File: config.mk
export PLATFORM = asap7
export DESIGN_NAME = control_bird_flat
export DESIGN_NICKNAME = d
export VERILOG_FILES = /design/src/rtl/control_bird_if.sv /design/src/rtl/control_bird.sv /design/src/flat_wrapper.sv
export SDC_FILE = /design/constraint.sdc
export NUM_CORES = 1
export LEC_CHECK = 0
export ABC_AREA = 1
export BUFFER_PORTS_ARGS = -buffer_cell BUFx2_ASAP7_75t_R
export CELL_PAD_IN_SITES_DETAIL_PLACEMENT = 0
export CELL_PAD_IN_SITES_GLOBAL_PLACEMENT = 1
export CORE_ASPECT_RATIO = 0.8
export CORE_MARGIN = 3
export CORE_UTILIZATION = 46
export CORNER = BC
export CTS_CLUSTER_SIZE = 10
export DETAILED_ROUTE_END_ITERATION = 8
export MAX_ROUTING_LAYER = M5
export PLACE_DENSITY = 0.91
export SLEW_MARGIN = 10
export SYNTH_ARGS = -nofsm -noshare
export SYNTH_HDL_FRONTEND = slang
export SYNTH_SLANG_ARGS = --single-unit
File: constraint.sdc
# times in ps, capacitances in fF
create_clock -name clk -period 309 [get_ports clk]
set_input_delay 46.35 -clock clk [delete_from_list [all_inputs] [get_ports clk]]
set_output_delay 46.35 -clock clk [all_outputs]
set_load 5 [all_outputs]
File: src/rtl/control_bird_if.sv
// rtl/control_bird_if.sv - control_bird signal bundle; PAUSE_EN adds the pause input
interface control_bird_if;
    logic       frame_tick;
    logic       jump;
    logic       start;
    logic [7:0] bird_y;
    logic       hit_pipe;
    logic       plot_done;
`ifdef PAUSE_EN
    logic       pause;
`endif
    logic [2:0] cur_state;
    logic       ld_y;
    logic       ld_vy;
    logic       ld_jump;
    logic       ld_init;
    logic       plot_start;
    logic       plot_erase;
    logic       game_over;
    logic [7:0] frame_count;

    modport master (
`ifdef PAUSE_EN
        input  pause,
`endif
        input  frame_tick, jump, start, bird_y, hit_pipe, plot_done,
        output cur_state, ld_y, ld_vy, ld_jump, ld_init,
        output plot_start, plot_erase, game_over, frame_count
    );

    modport slave (
`ifdef PAUSE_EN
        output pause,
`endif
        output frame_tick, jump, start, bird_y, hit_pipe, plot_done,
        input  cur_state, ld_y, ld_vy, ld_jump, ld_init,
        input  plot_start, plot_erase, game_over, frame_count
    );
endinterface

File: src/rtl/control_bird.sv
// rtl/control_bird.sv - bird game FSM (erase/update/draw/check per physics frame); optional PAUSE_EN
module control_bird #(
    parameter logic [7:0]  FRAME_DIV    = 8'd1,
    parameter logic [7:0]  Y_TOP        = 8'd0,
    parameter logic [7:0]  Y_BOTTOM     = 8'd112,
    parameter logic [15:0] DRAW_TIMEOUT = 16'd4095
) (
    input  logic           clk,
    input  logic           reset,
    control_bird_if.master bus
);

    typedef enum logic [2:0] {
        S_IDLE       = 3'd0,
        S_WAIT_FRAME = 3'd1,
        S_ERASE      = 3'd2,
        S_UPD_Y      = 3'd3,
        S_UPD_VY     = 3'd4,
        S_DRAW       = 3'd5,
        S_CHECK      = 3'd6,
        S_GAME_OVER  = 3'd7
    } state_t;

    state_t      state;
    state_t      state_nxt;
    logic [7:0]  div_cnt;
    logic [7:0]  div_cnt_nxt;
    logic [15:0] to_cnt;
    logic [15:0] to_cnt_nxt;
    logic        jump_pending;
    logic        jump_pending_nxt;
    logic [7:0]  frame_count_nxt;
    logic        paused;
    logic        jump_ok;
    logic        plot_ack;
    logic        collide;

    assign bus.cur_state = state;

    // Next state, counters and the jump latch, decoded from the current state and inputs
    always_comb begin
        paused = 1'b0;
`ifdef PAUSE_EN
        paused = bus.pause && (state == S_WAIT_FRAME);
`endif
        jump_ok  = bus.jump && (state != S_IDLE) && (state != S_GAME_OVER) && !paused;
        plot_ack = bus.plot_done || (({1'b0, to_cnt} + 17'd1) >= {1'b0, DRAW_TIMEOUT});
        collide  = (bus.bird_y <= Y_TOP) || (bus.bird_y >= Y_BOTTOM) || bus.hit_pipe;

        state_nxt        = state;
        div_cnt_nxt      = div_cnt;
        frame_count_nxt  = bus.frame_count;
        jump_pending_nxt = jump_pending | jump_ok;

        case (state)
            S_IDLE: begin
                if (bus.start) state_nxt = S_WAIT_FRAME;
            end
            S_WAIT_FRAME: begin
                if (bus.frame_tick && !paused) begin
                    if (div_cnt == FRAME_DIV - 8'd1) begin
                        div_cnt_nxt = 8'd0;
                        state_nxt   = S_ERASE;
                    end else begin
                        div_cnt_nxt = div_cnt + 8'd1;
                    end
                end
            end
            S_ERASE: begin
                if (plot_ack) state_nxt = S_UPD_Y;
            end
            S_UPD_Y: begin
                state_nxt = S_UPD_VY;
            end
            S_UPD_VY: begin
                // A jump arriving while the pending one is consumed survives to the next frame
                jump_pending_nxt = jump_ok;
                state_nxt        = S_DRAW;
            end
            S_DRAW: begin
                if (plot_ack) state_nxt = S_CHECK;
            end
            S_CHECK: begin
                if (collide) begin
                    state_nxt = S_GAME_OVER;
                end else begin
                    frame_count_nxt = bus.frame_count + 8'd1;
                    state_nxt       = S_WAIT_FRAME;
                end
            end
            S_GAME_OVER: begin
                if (bus.start) state_nxt = S_IDLE;
            end
            default: state_nxt = S_IDLE;
        endcase

        if ((state_nxt == state) && ((state == S_ERASE) || (state == S_DRAW)))
            to_cnt_nxt = to_cnt + 16'd1;
        else
            to_cnt_nxt = 16'd0;
    end

    // State and internal counters register
    always_ff @(posedge clk) begin
        if (reset) begin
            state        <= S_IDLE;
            div_cnt      <= 8'd0;
            to_cnt       <= 16'd0;
            jump_pending <= 1'b0;
        end else begin
            state        <= state_nxt;
            div_cnt      <= div_cnt_nxt;
            to_cnt       <= to_cnt_nxt;
            jump_pending <= jump_pending_nxt;
        end
    end

    // Outputs registered from the next state so they line up with the state they describe
    always_ff @(posedge clk) begin
        if (reset) begin
            bus.ld_init     <= 1'b0;
            bus.ld_y        <= 1'b0;
            bus.ld_vy       <= 1'b0;
            bus.ld_jump     <= 1'b0;
            bus.plot_start  <= 1'b0;
            bus.plot_erase  <= 1'b0;
            bus.game_over   <= 1'b0;
            bus.frame_count <= 8'd0;
        end else begin
            bus.ld_init     <= (state_nxt == S_IDLE);
            bus.ld_y        <= (state_nxt == S_UPD_Y);
            bus.ld_vy       <= (state_nxt == S_UPD_VY) && !jump_pending_nxt;
            bus.ld_jump     <= (state_nxt == S_UPD_VY) && jump_pending_nxt;
            bus.plot_start  <= ((state_nxt == S_ERASE) || (state_nxt == S_DRAW)) && (state_nxt != state);
            bus.plot_erase  <= (state_nxt == S_ERASE) && (state != S_ERASE);
            bus.game_over   <= (state_nxt == S_GAME_OVER);
            bus.frame_count <= frame_count_nxt;
        end
    end

endmodule

File: src/flat_wrapper.sv
// flat-port wrapper written by rule: the top's interface ports become plain ports
module control_bird_flat 
#(
    parameter logic [7:0]  FRAME_DIV    = 8'd1,
    parameter logic [7:0]  Y_TOP        = 8'd0,
    parameter logic [7:0]  Y_BOTTOM     = 8'd112,
    parameter logic [15:0] DRAW_TIMEOUT = 16'd4095
)
  (clk, reset, bus_frame_tick, bus_jump, bus_start, bus_bird_y, bus_hit_pipe, bus_plot_done, bus_cur_state, bus_ld_y, bus_ld_vy, bus_ld_jump, bus_ld_init, bus_plot_start, bus_plot_erase, bus_game_over, bus_frame_count);
  control_bird_if bus_i ();
  input  logic clk;
  input  logic reset;
  input wire logic [$bits(bus_i.frame_tick)-1:0] bus_frame_tick;
  input wire logic [$bits(bus_i.jump)-1:0] bus_jump;
  input wire logic [$bits(bus_i.start)-1:0] bus_start;
  input wire logic [$bits(bus_i.bird_y)-1:0] bus_bird_y;
  input wire logic [$bits(bus_i.hit_pipe)-1:0] bus_hit_pipe;
  input wire logic [$bits(bus_i.plot_done)-1:0] bus_plot_done;
  output wire logic [$bits(bus_i.cur_state)-1:0] bus_cur_state;
  output wire logic [$bits(bus_i.ld_y)-1:0] bus_ld_y;
  output wire logic [$bits(bus_i.ld_vy)-1:0] bus_ld_vy;
  output wire logic [$bits(bus_i.ld_jump)-1:0] bus_ld_jump;
  output wire logic [$bits(bus_i.ld_init)-1:0] bus_ld_init;
  output wire logic [$bits(bus_i.plot_start)-1:0] bus_plot_start;
  output wire logic [$bits(bus_i.plot_erase)-1:0] bus_plot_erase;
  output wire logic [$bits(bus_i.game_over)-1:0] bus_game_over;
  output wire logic [$bits(bus_i.frame_count)-1:0] bus_frame_count;
  assign bus_i.frame_tick = bus_frame_tick;
  assign bus_i.jump = bus_jump;
  assign bus_i.start = bus_start;
  assign bus_i.bird_y = bus_bird_y;
  assign bus_i.hit_pipe = bus_hit_pipe;
  assign bus_i.plot_done = bus_plot_done;
  assign bus_cur_state = bus_i.cur_state;
  assign bus_ld_y = bus_i.ld_y;
  assign bus_ld_vy = bus_i.ld_vy;
  assign bus_ld_jump = bus_i.ld_jump;
  assign bus_ld_init = bus_i.ld_init;
  assign bus_plot_start = bus_i.plot_start;
  assign bus_plot_erase = bus_i.plot_erase;
  assign bus_game_over = bus_i.game_over;
  assign bus_frame_count = bus_i.frame_count;
  control_bird #(.FRAME_DIV(FRAME_DIV), .Y_TOP(Y_TOP), .Y_BOTTOM(Y_BOTTOM), .DRAW_TIMEOUT(DRAW_TIMEOUT)) u_core (.clk(clk), .reset(reset), .bus(bus_i));
endmodule
==> flow_metrics.env, run 1 <==
export IMPL_fin_crit_sh=0.909
export IMPL_synth_area_per_cell_sq_um=0.125
export IMPL_synth_seq_cells=43
export IMPL_yosys_area_share_simple=0.372
export IMPL_rsz0062_at_grt="false"
export IMPL_setup_viol=0
export IMPL_dominantRegCellSynth="DFFHQNx1"
export IMPL_regToRegStartpoint="u_core.to_cnt[6]"
export IMPL_timing_final_max_slew_violations=0
export IMPL_cp_end_kind="flop"
export IMPL_synthCells=278
export IMPL_cts_resized=0
export IMPL_numCtsBuffers=5
export IMPL_tightest_slew_ps=54.4
export IMPL_max_vdd_ir_drop_uv=3690
export IMPL_power_frac_seq=0.553
export IMPL_worstPathRequired_ps=340
export IMPL_grt_max_degree=16
export IMPL_synth_area_sq_um=34.7
export IMPL_drt_pass1_iterations=3
export IMPL_drc=0
export IMPL_powerDensity_mw_per_mm2=10200
export IMPL_grt_pass1_vias=2058
export IMPL_clkPwrFrac=0.270
export IMPL_p_int_mw=0.286
export IMPL_fmax_ghz=3.56
export IMPL_start_util=0.493
export IMPL_dieArea_sq_um=216
export IMPL_drv_cap=0
export IMPL_reg2reg_depth=14
export IMPL_start_kind="flop"
export IMPL_endpoint="u_core.to_cnt[9]"
export IMPL_diodes=0
export IMPL_root_buffer="BUFx2"
export IMPL_yosysWarnings=1
export IMPL_avgViaCountPerCell=5.87
export IMPL_crit_reg2reg_capture="u_core.to_cnt[9]"
export IMPL_fp_dieW_um=15.7
export IMPL_drt_iter0_markers=61
export IMPL_fin_util=0.555
export IMPL_pin_count=33
export IMPL_synth_compound_area_frac=0.131
export IMPL_postCtsSetupRepairBufs=0
export IMPL_clock_skew_ps=3.43
export IMPL_synth_xor_area_frac=0.0558
export IMPL_worstHoldPathType="primary input to flop"
export IMPL_synthArstFlopShare=0
export IMPL_cts_tree="built"
export IMPL_ctsHoldBuffers=0
export IMPL_routed_wl_um=580
export IMPL_drtAntennaViolNets=0
export IMPL_grt_pass1_wl_um=967
export IMPL_die_height_um=13.8
export IMPL_io_buffers=32
export IMPL_arrival_ps=312
export IMPL_power_frac_comb=0.178
export IMPL_synth_seq_area_share=0.361
export IMPL_synth_fa_ha_area_frac=0
export IMPL_slew_headroom=0.830
export IMPL_cts_max_path_buffers=2
export IMPL_clk_latency_ps=40
export IMPL_final_min_clock_period_ps=281
export IMPL_post_drt_wl_per_cell_um=1.56
export IMPL_layout_nets=332
export IMPL_clk_pin_slew_ps=28
export IMPL_crit_type="flop to flop"
export IMPL_fin_tns_setup_ps=0
export IMPL_row_count=27
export IMPL_synth_cell_types=30
export IMPL_dp_hpwl_um=476
export IMPL_p_sw_frac=0.287
export IMPL_drive_above_1_share=0.311
export IMPL_cts_sinks=43
export IMPL_cts_htree_levels=2
export IMPL_leakage_nw=23.3
export IMPL_p_sw_mw=0.115
export IMPL_cp_startpoint="u_core.to_cnt[6]"
export IMPL_vias=2184
export IMPL_place_congestion=0.588
export IMPL_hold_violations=0
export IMPL_grtUsageTotal=0.0444
export IMPL_area_growth_pct=12.6
export IMPL_regToRegSetupSlack_ps=28
export IMPL_status="complete, no violations"
export IMPL_synth_comb_area_leader="simple AND/OR/NAND/NOR gates"
export IMPL_core_area_sq_um=70.5
export IMPL_overflow=0
export IMPL_path_max_fanout=12
-- kinds of logic (layout without fill, tap and decap cells) --
group                  count (synthesis)  in the layout
AO/OA/AOI/OAI                         43             43
XOR/XNOR                              12             12
buffers and inverters                 54             91
flip-flops                            43             43
other                                  1              4
AND/OR/NAND/NOR                      125            125
-- synthesized netlist by cell type, types with 2 or more instances --
| master | number | share of area |
|---|---|---|
| AOI21x1 | 11 | 0.037 |
| INVx1 | 48 | 0.060 |
| XNOR2x2 | 3 | 0.014 |
| NAND3x1 | 2 | 0.0092 |
| OR3x1 | 4 | 0.010 |
| AND4x1 | 5 | 0.015 |
| NOR3x1 | 3 | 0.014 |
| AND2x2 | 10 | 0.025 |
| NAND2x1 | 17 | 0.043 |
| OAI21x1 | 7 | 0.023 |
| DFFHQNx1 | 43 | 0.36 |
| AND3x1 | 22 | 0.055 |
| AO21x1 | 12 | 0.030 |
| OA21x2 | 11 | 0.032 |
| NAND2x2 | 5 | 0.021 |
| BUFx2 | 4 | 0.0084 |
| NOR2x1 | 36 | 0.091 |
| XOR2x2 | 8 | 0.037 |
| NOR2x2 | 16 | 0.067 |
-- layout by cell type (no fill, tap or decap), drive strengths merged --
cell / n
AND2: 11
AND3: 22
AND4: 5
AND5: 1
AO21: 12
AO22: 1
AOI21: 11
BUF: 42
DFFHQN: 43
INV: 49
NAND2: 22
NAND3: 3
NOR2: 52
NOR3: 3
OA21: 11
OA22: 1
OAI21: 7
OR3: 4
OR4: 1
OR5: 1
TIELO: 4
XNOR2: 3
XOR2: 9
-- worst max-delay path, stage by stage, from the launching register on --
cell and delay, ps:
DFFHQNx1 57, NOR2x1 22, NAND2x1 20, NOR2x2 18, NAND2x1 17, AOI21x1 11
NAND2x1 14, NOR2x2 17, NOR2x2 10, AOI21x1 11, NAND2x2 14, AND2x4 15
OAI21x1 7, BUFx6f 23, NOR2x2 9
-- final cells by class --
| cell class | count | area [sq um] |
|---|---|---|
| fillers | 398 | 31.3 |
| multi-input cells | 180 | 19.4 |
| flip-flops and latches | 43 | 12.5 |
| repair buffers | 34 | 2.57 |
| inverters | 49 | 2.19 |
| well taps | 54 | 1.57 |
| clock buffers | 8 | 0.671 |
| tie cells | 4 | 0.175 |
-- registers in the layout, summed over array words and instances, names as in the netlist --
signal,cells
u_core.to_cnt,16
u_core.bus.ld_vy,1
u_core.bus.plot_start,1
u_core.bus.plot_erase,1
u_core.div_cnt,8
u_core.bus.ld_jump,1
u_core.bus.frame_count,8
u_core.bus.game_over,1
u_core.bus.cur_state,3
u_core.bus.ld_y,1
u_core.jump_pending,1
u_core.bus.ld_init,1
-- through the flow --
step	hold WS (ps)	power (mW)	instance area, sq um	setup WS, ps	std cells
floorplan	37.8	0.290	34.9	40.0	281
global placement	38.8	0.301	38.5	33.1	364
detailed placement	40.2	0.302	38.5	29.4	364
CTS	26.1	0.404	39.1	29.7	372
global route	26.7	0.414	39.1	16.5	372
finish	27.3	0.401	39.1	28.0	372
-- worst min path at each step --
stage	from	to	slack [ps]	cells after the start
global placement	u_core.div_cnt[1]	u_core.div_cnt[1]	39	1
floorplan	u_core.div_cnt[1]	u_core.div_cnt[1]	38	1
finish	reset	u_core.bus.cur_state[1]	27	2
global route	reset	u_core.bus.cur_state[1]	27	2
detailed placement	u_core.div_cnt[1]	u_core.div_cnt[1]	40	1
CTS	reset	u_core.bus.cur_state[1]	26	2
-- power groups by stage --
stage | registers, mW | clock network (mW) | logic, mW
2_1_floorplan | 0.227 | 0 | 0.0626
3_3_place_gp | 0.230 | 0 | 0.0712
3_5_place_dp | 0.230 | 0 | 0.0716
4_1_cts | 0.222 | 0.111 | 0.0717
5_1_grt | 0.222 | 0.117 | 0.0745
6_report | 0.222 | 0.108 | 0.0712
-- layer usage --
metal  routed length, um  track usage  vias to the layer above
M2                   251       0.0786                     1124
M3                   248       0.0586                       87
M4                    35      0.00996                       29
M1                     -            -                      944
M6                     0            -                        0
M7                     0            -                        -
M5                    45       0.0208                        0
No activity file was read; power rests on OpenSTA's default activity.
==> run 2, diff against run 1 <==
--- a/config.mk
+++ b/config.mk
@@ -7,11 +7,9 @@
 export LEC_CHECK = 0
 export ABC_AREA = 1
 export BUFFER_PORTS_ARGS = -buffer_cell BUFx2_ASAP7_75t_R
-export CELL_PAD_IN_SITES_DETAIL_PLACEMENT = 0
-export CELL_PAD_IN_SITES_GLOBAL_PLACEMENT = 1
 export CORE_ASPECT_RATIO = 0.8
 export CORE_MARGIN = 3
-export CORE_UTILIZATION = 46
+export CORE_UTILIZATION = 58
 export CORNER = BC
 export CTS_CLUSTER_SIZE = 10
 export DETAILED_ROUTE_END_ITERATION = 8
==> run 2 against run 1 <==
Net effect:
- sequential share of layout area is 0.28 points higher
- global-route usage is 0.78 points higher
- sequential power hardly changed
- highest routed layer unchanged
- flip-flop and latch count stayed put
- via count is 3.8% higher
- worst hold slack better by 1.5 ps
- power is 2.9% lower
- wire length is 5.9% higher
- setup slack worse by 1.6 ps
- combinational power is 0.8% higher
- clock skew is 0.40 ps higher
==> flow_metrics.env, run 2 (same netlist as run 1, synthesis figures left out) <==
export IMPL_core_area_sq_um=55.6
export IMPL_die_height_um=12.9
export IMPL_crit_reg2reg_capture="u_core.to_cnt[0]"
export IMPL_io_buffers=32
export IMPL_numCtsBuffers=5
export IMPL_post_drt_wl_per_cell_um=1.68
export IMPL_worstPathRequired_ps=339
export IMPL_dieArea_sq_um=189
export IMPL_pin_count=33
export IMPL_cp_startpoint="u_core.to_cnt[1]"
export IMPL_cts_htree_levels=2
export IMPL_max_vdd_ir_drop_uv=2530
export IMPL_cts_tree="built"
export IMPL_final_cell_mix="INVx1, DFFHQNx1, BUFx2"
export IMPL_powerDensity_mw_per_mm2=10000
export IMPL_dp_hpwl_um=503
export IMPL_crit_slowest_cell="DFFHQNx1"
export IMPL_cts_max_path_buffers=2
export IMPL_fin_crit_sh=0.915
export IMPL_diodes=0
export IMPL_routed_wl_um=614
export IMPL_regToRegStartpoint="u_core.to_cnt[1]"
export IMPL_arrival_ps=312
export IMPL_drv_cap=0
export IMPL_crit_top_cell="NOR2x2"
export IMPL_final_common_cell="INVx1"
export IMPL_start_util=0.624
export IMPL_status="complete, no violations"
export IMPL_drc=0
export IMPL_nFillCells=302
export IMPL_avgViaCountPerCell=6.21
export IMPL_cts_resized=0
export IMPL_setup_viol=0
export IMPL_largest_register_ffs=16
export IMPL_fmax_ghz=3.54
export IMPL_place_congestion=0.649
export IMPL_slowest_delay_ps=53
export IMPL_start_kind="flop"
export IMPL_reg2reg_depth=14
export IMPL_final_min_clock_period_ps=283
export IMPL_postCtsSetupRepairBufs=0
export IMPL_worstPathCellList="NOR2x2 -> NAND2x2 -> NOR2x2 -> NAND2x1 -> AOI21x1 -> NAND2x1 -> NOR2x2 -> NOR2x2 -> AOI21x1 -> NAND2x2 -> AND2x4 -> OAI21x1 -> BUFx6f -> NOR2x1"
export IMPL_cp_end_kind="flop"
export IMPL_grt_pass1_vias=2151
export IMPL_worstHoldPathType="primary input to flop"
export IMPL_layout_nets=332
export IMPL_timing_final_max_slew_violations=0
export IMPL_vias=2268
export IMPL_slew_headroom=0.826
export IMPL_wl_m2_um=245
export IMPL_regToRegSetupSlack_ps=26
export IMPL_wl_m4_um=36
export IMPL_fin_tns_setup_ps=0
export IMPL_drive_above_1_share=0.309
export IMPL_grt_pass1_wl_um=990
export IMPL_largest_register="u_core.to_cnt"
export IMPL_hold_violations=0
export IMPL_root_buffer="BUFx2"
export IMPL_row_count=24
export IMPL_endpoint="u_core.to_cnt[0]"
export IMPL_ctsHoldBuffers=0
export IMPL_grtUsageTotal=0.0523
export IMPL_fp_dieW_um=14.7
export IMPL_tightest_slew_ps=55.8
export IMPL_clk_pin_slew_ps=29
export IMPL_area_growth_pct=11.7
export IMPL_drt_pass1_iterations=4
export IMPL_routed_wl_m3_um=292
export IMPL_clock_skew_ps=3.83
export IMPL_cts_sinks=43
export IMPL_overflow=0
export IMPL_clk_latency_ps=40
export IMPL_drtAntennaViolNets=0
export IMPL_path_max_fanout=12
export IMPL_pre_cts_ws_ps=30.7
export IMPL_crit_type="flop to flop"
export IMPL_reg_largest_list="u_core.to_cnt x16, u_core.bus.frame_count x8, u_core.div_cnt x8"
export IMPL_grt_max_degree=16
export IMPL_rsz0062_at_grt="false"
export IMPL_post_route_worst_setup_slack_ps=26.4
export IMPL_drt_iter0_markers=17
export IMPL_leakage_nw=23.2
run 2: worst min-delay path by stage:
| stage | from | endpoint | cells after the start | slack (ps) |
|---|---|---|---|---|
| 2_1_floorplan | u_core.div_cnt[1] | u_core.div_cnt[1] | 1 | 38 |
| 3_3_place_gp | u_core.div_cnt[1] | u_core.div_cnt[1] | 1 | 39 |
| 3_5_place_dp | u_core.div_cnt[1] | u_core.div_cnt[1] | 1 | 39 |
| 4_1_cts | reset | u_core.bus.cur_state[1] | 2 | 27 |
| 5_1_grt | reset | u_core.bus.cur_state[1] | 2 | 29 |
| 6_report | reset | u_core.bus.cur_state[1] | 2 | 29 |
run 2: per-stage QoR:
step | utilization | total power [mW] | instances | cell area (sq um) | hold WS [ps]
6_report | 0.697 | 0.389 | 365 | 38.8 | 28.7
3_3_place_gp | 0.688 | 0.301 | 358 | 38.3 | 39.4
3_5_place_dp | 0.688 | 0.302 | 358 | 38.3 | 39.4
4_1_cts | 0.697 | 0.391 | 365 | 38.8 | 27.4
5_1_grt | 0.697 | 0.398 | 365 | 38.8 | 29.4
2_1_floorplan | - | 0.290 | 281 | 34.9 | 37.8
run 2: cell type report:
cell class | instances | area, sq um | share of cell area
clock buffer | 6 | 0.437 | 0.0113
clock inverter | 1 | 0.0729 | 0.00188
inverter | 49 | 2.19 | 0.0564
multi-input combinational | 180 | 19.4 | 0.501
sequential | 43 | 12.5 | 0.323
tap | 48 | 1.40 | 0.0361
tie | 4 | 0.175 | 0.00451
timing repair buffer | 34 | 2.57 | 0.0661
run 2: routing by layer:
layer | vias to the layer above | global-route usage | part of all wire
M1 | 944 | - | -
M6 | 0 | - | 0
M5 | 0 | 0.0182 | 0.064
M3 | 113 | 0.0784 | 0.48
M2 | 1178 | 0.0864 | 0.40
M7 | - | - | 0
M4 | 33 | 0.0121 | 0.059
run 2: worst max-delay path, delay by kind of cell (launching register included):
family                 cells  cell delay [ps]
AOI/OAI and AO/OA          3               29
DFF                        1               53
buffers and inverters      1               21
and+or+nand+nor           10              160
run 2: power by group:
part | internal [mW] | switching (mW) | leakage (nW) | total [mW]
registers | 0.216 | 0.00557 | 7.02 | 0.222
logic | 0.0280 | 0.0438 | 15.9 | 0.0718
clock network | 0.0280 | 0.0675 | 0.310 | 0.0955
==> run 3, diff against run 2 <==
--- a/config.mk
+++ b/config.mk
@@ -7,7 +7,6 @@
 export LEC_CHECK = 0
 export ABC_AREA = 1
 export BUFFER_PORTS_ARGS = -buffer_cell BUFx2_ASAP7_75t_R
-export CORE_ASPECT_RATIO = 0.8
 export CORE_MARGIN = 3
 export CORE_UTILIZATION = 58
 export CORNER = BC
==> run 3 against run 2 <==
Net effect:
- sequential power about the same
- flip-flop and latch count unchanged
- global-route usage decreased by 0.29 points
- setup slack improved by 5.1 ps
- highest routed layer unchanged
==> flow_metrics.env, run 3 (same netlist as run 1, synthesis figures left out) <==
export IMPL_status="complete, no violations"
export IMPL_dp_cells=364
export IMPL_core_area_sq_um=55.9
export IMPL_dieArea_sq_um=189
export IMPL_place_congestion=0.591
export IMPL_finalNonFillerCells=372
export IMPL_diodes=0
export IMPL_numCtsBuffers=5
export IMPL_cts_tree="built"
export IMPL_p_total_mw=0.414
export IMPL_post_route_worst_setup_slack_ps=31.5
export IMPL_fin_tns_setup_ps=0
export IMPL_cts_sinks=43
export IMPL_powerDensity_mw_per_mm2=10600
export IMPL_grt_use_m4=0.0346
export IMPL_ctsHoldBuffers=0
export IMPL_overflow=0
export IMPL_worstPathRequired_ps=341
export IMPL_slowest_delay_ps=53
export IMPL_grt_pass1_vias=2127
export IMPL_largest_register="u_core.to_cnt"
export IMPL_max_vdd_ir_drop_uv=2370
export IMPL_crit_top_cell="NOR2x2"
export IMPL_reg_largest_list="u_core.to_cnt x16, u_core.bus.frame_count x8, u_core.div_cnt x8"
export IMPL_rsz0062_at_grt="false"
export IMPL_vias=2165
export IMPL_die_height_um=13.7
export IMPL_drive_above_1_share=0.311
export IMPL_reg2reg_depth=14
export IMPL_stdcell_area_sq_um=39.2
export IMPL_hold_violations=0
export IMPL_holdPathStages=2
export IMPL_path_max_fanout=12
export IMPL_cts_max_path_buffers=2
export IMPL_tightest_slew_ps=53.9
export IMPL_dpl_cell_area_sq_um=38.5
export IMPL_cp_end_kind="flop"
export IMPL_grt_pass1_wl_um=961
export IMPL_fp_dieW_um=13.7
export IMPL_post_drt_wl_per_cell_um=1.51
export IMPL_leakage_nw=23.5
export IMPL_crit_slowest_cell="DFFHQNx1"
export IMPL_root_buffer="BUFx2"
export IMPL_fin_util=0.702
export IMPL_largest_register_ffs=16
export IMPL_final_min_clock_period_ps=277
export IMPL_clk_pin_slew_ps=30
export IMPL_avgViaCountPerCell=5.82
export IMPL_seq_area_sq_um=12.5
export IMPL_drt_iter0_markers=77
export IMPL_cts_htree_levels=2
export IMPL_grtUsageTotal=0.0494
export IMPL_worstPathCellList="NOR2x2 -> NAND2x2 -> NOR2x2 -> XOR2x2 -> NOR2x1 -> NAND2x1 -> NOR2x2 -> NOR2x2 -> AOI21x1 -> NAND2x2 -> AND2x4 -> OAI21x1 -> BUFx6f -> NOR2x2"
export IMPL_postCtsSetupRepairBufs=0
export IMPL_pin_count=33
export IMPL_start_util=0.622
export IMPL_pre_cts_ws_ps=32.7
export IMPL_multiInputGateArea_sq_um=19.4
export IMPL_clock_skew_ps=4.47
export IMPL_routed_wl_um=561
export IMPL_nFillCells=298
export IMPL_arrival_ps=309
export IMPL_holdWs_ps=28.3
export IMPL_regToRegSetupSlack_ps=32
export IMPL_regToRegStartpoint="u_core.to_cnt[1]"
export IMPL_drt_pass1_iterations=2
export IMPL_area_growth_pct=12.9
export IMPL_hold_end="u_core.bus.cur_state[1]"
export IMPL_drv_cap=0
export IMPL_final_cell_mix="INVx1, DFFHQNx1, BUFx2"
export IMPL_dp_hpwl_um=473
export IMPL_crit_reg2reg_capture="u_core.to_cnt[11]"
export IMPL_layout_nets=332
export IMPL_globalRoutem2Util=0.0680
export IMPL_fmax_ghz=3.60
export IMPL_io_buffers=32
export IMPL_cts_resized=0
export IMPL_row_count=27
export IMPL_drtAntennaViolNets=0
export IMPL_start_kind="flop"
export IMPL_fin_crit_sh=0.898
export IMPL_final_common_cell="INVx1"
export IMPL_drc=0
export IMPL_worstHoldPathType="primary input to flop"
export IMPL_busiest_layer="M3"
export IMPL_slew_headroom=0.831
export IMPL_grt_max_degree=16
export IMPL_crit_type="flop to flop"
export IMPL_clk_latency_ps=41
export IMPL_hp_start="reset"
export IMPL_grt_use_m3=0.0746
export IMPL_timing_final_max_slew_violations=0
export IMPL_setup_viol=0
-- run 3: cell count changes in the layout (fill, tap and decap cells not counted), sizes merged --
cell  delta
INV      +1
-- run 3: routing by layer --
| layer | vias to the layer above | routed length (um) |
|---|---|---|
| M7 | - | 0 |
| M4 | 19 | 86 |
| M3 | 77 | 270 |
| M1 | 944 | - |
| M2 | 1125 | 192 |
| M6 | 0 | 0 |
| M5 | 0 | 12 |
-- run 3: how the worst max path moves through the flow --
stage / from / endpoint / slack [ps] / cells past startpoint
after detailed placement: u_core.to_cnt[1] / u_core.to_cnt[0] / 33 / 13
after global routing: u_core.to_cnt[6] / u_core.to_cnt[0] / 21 / 14
after global placement: u_core.to_cnt[1] / u_core.to_cnt[0] / 38 / 13
final: u_core.to_cnt[1] / u_core.to_cnt[11] / 32 / 14
after CTS: u_core.to_cnt[6] / u_core.to_cnt[0] / 32 / 14
after floorplan: u_core.to_cnt[1] / u_core.to_cnt[10] / 40 / 14
-- run 3: layout make-up --
type / instances / area share
multi-input cells: 180 / 0.495
flip-flops and latches: 43 / 0.320
repair buffers: 34 / 0.0654
inverters: 49 / 0.0557
well taps: 54 / 0.0401
clock buffers: 6 / 0.0152
clock inverters: 2 / 0.00446
tie cells: 4 / 0.00446
-- run 3: worst max-delay path, delay by kind of cell (launching register included) --
family | cells | cell delay, ps
and+or+nand+nor | 10 | 138
DFF | 1 | 53
buffers and inverters | 1 | 23
AOI/OAI and AO/OA | 2 | 18
xor gates and xnor gates | 1 | 30
-- run 3: where the power goes --
part	total, mW	switching [mW]	leakage, nW	internal, mW
clock	0.121	0.0722	0.576	0.0488
combinational	0.0712	0.0431	15.9	0.0280
sequential	0.222	0.00553	7.02	0.216
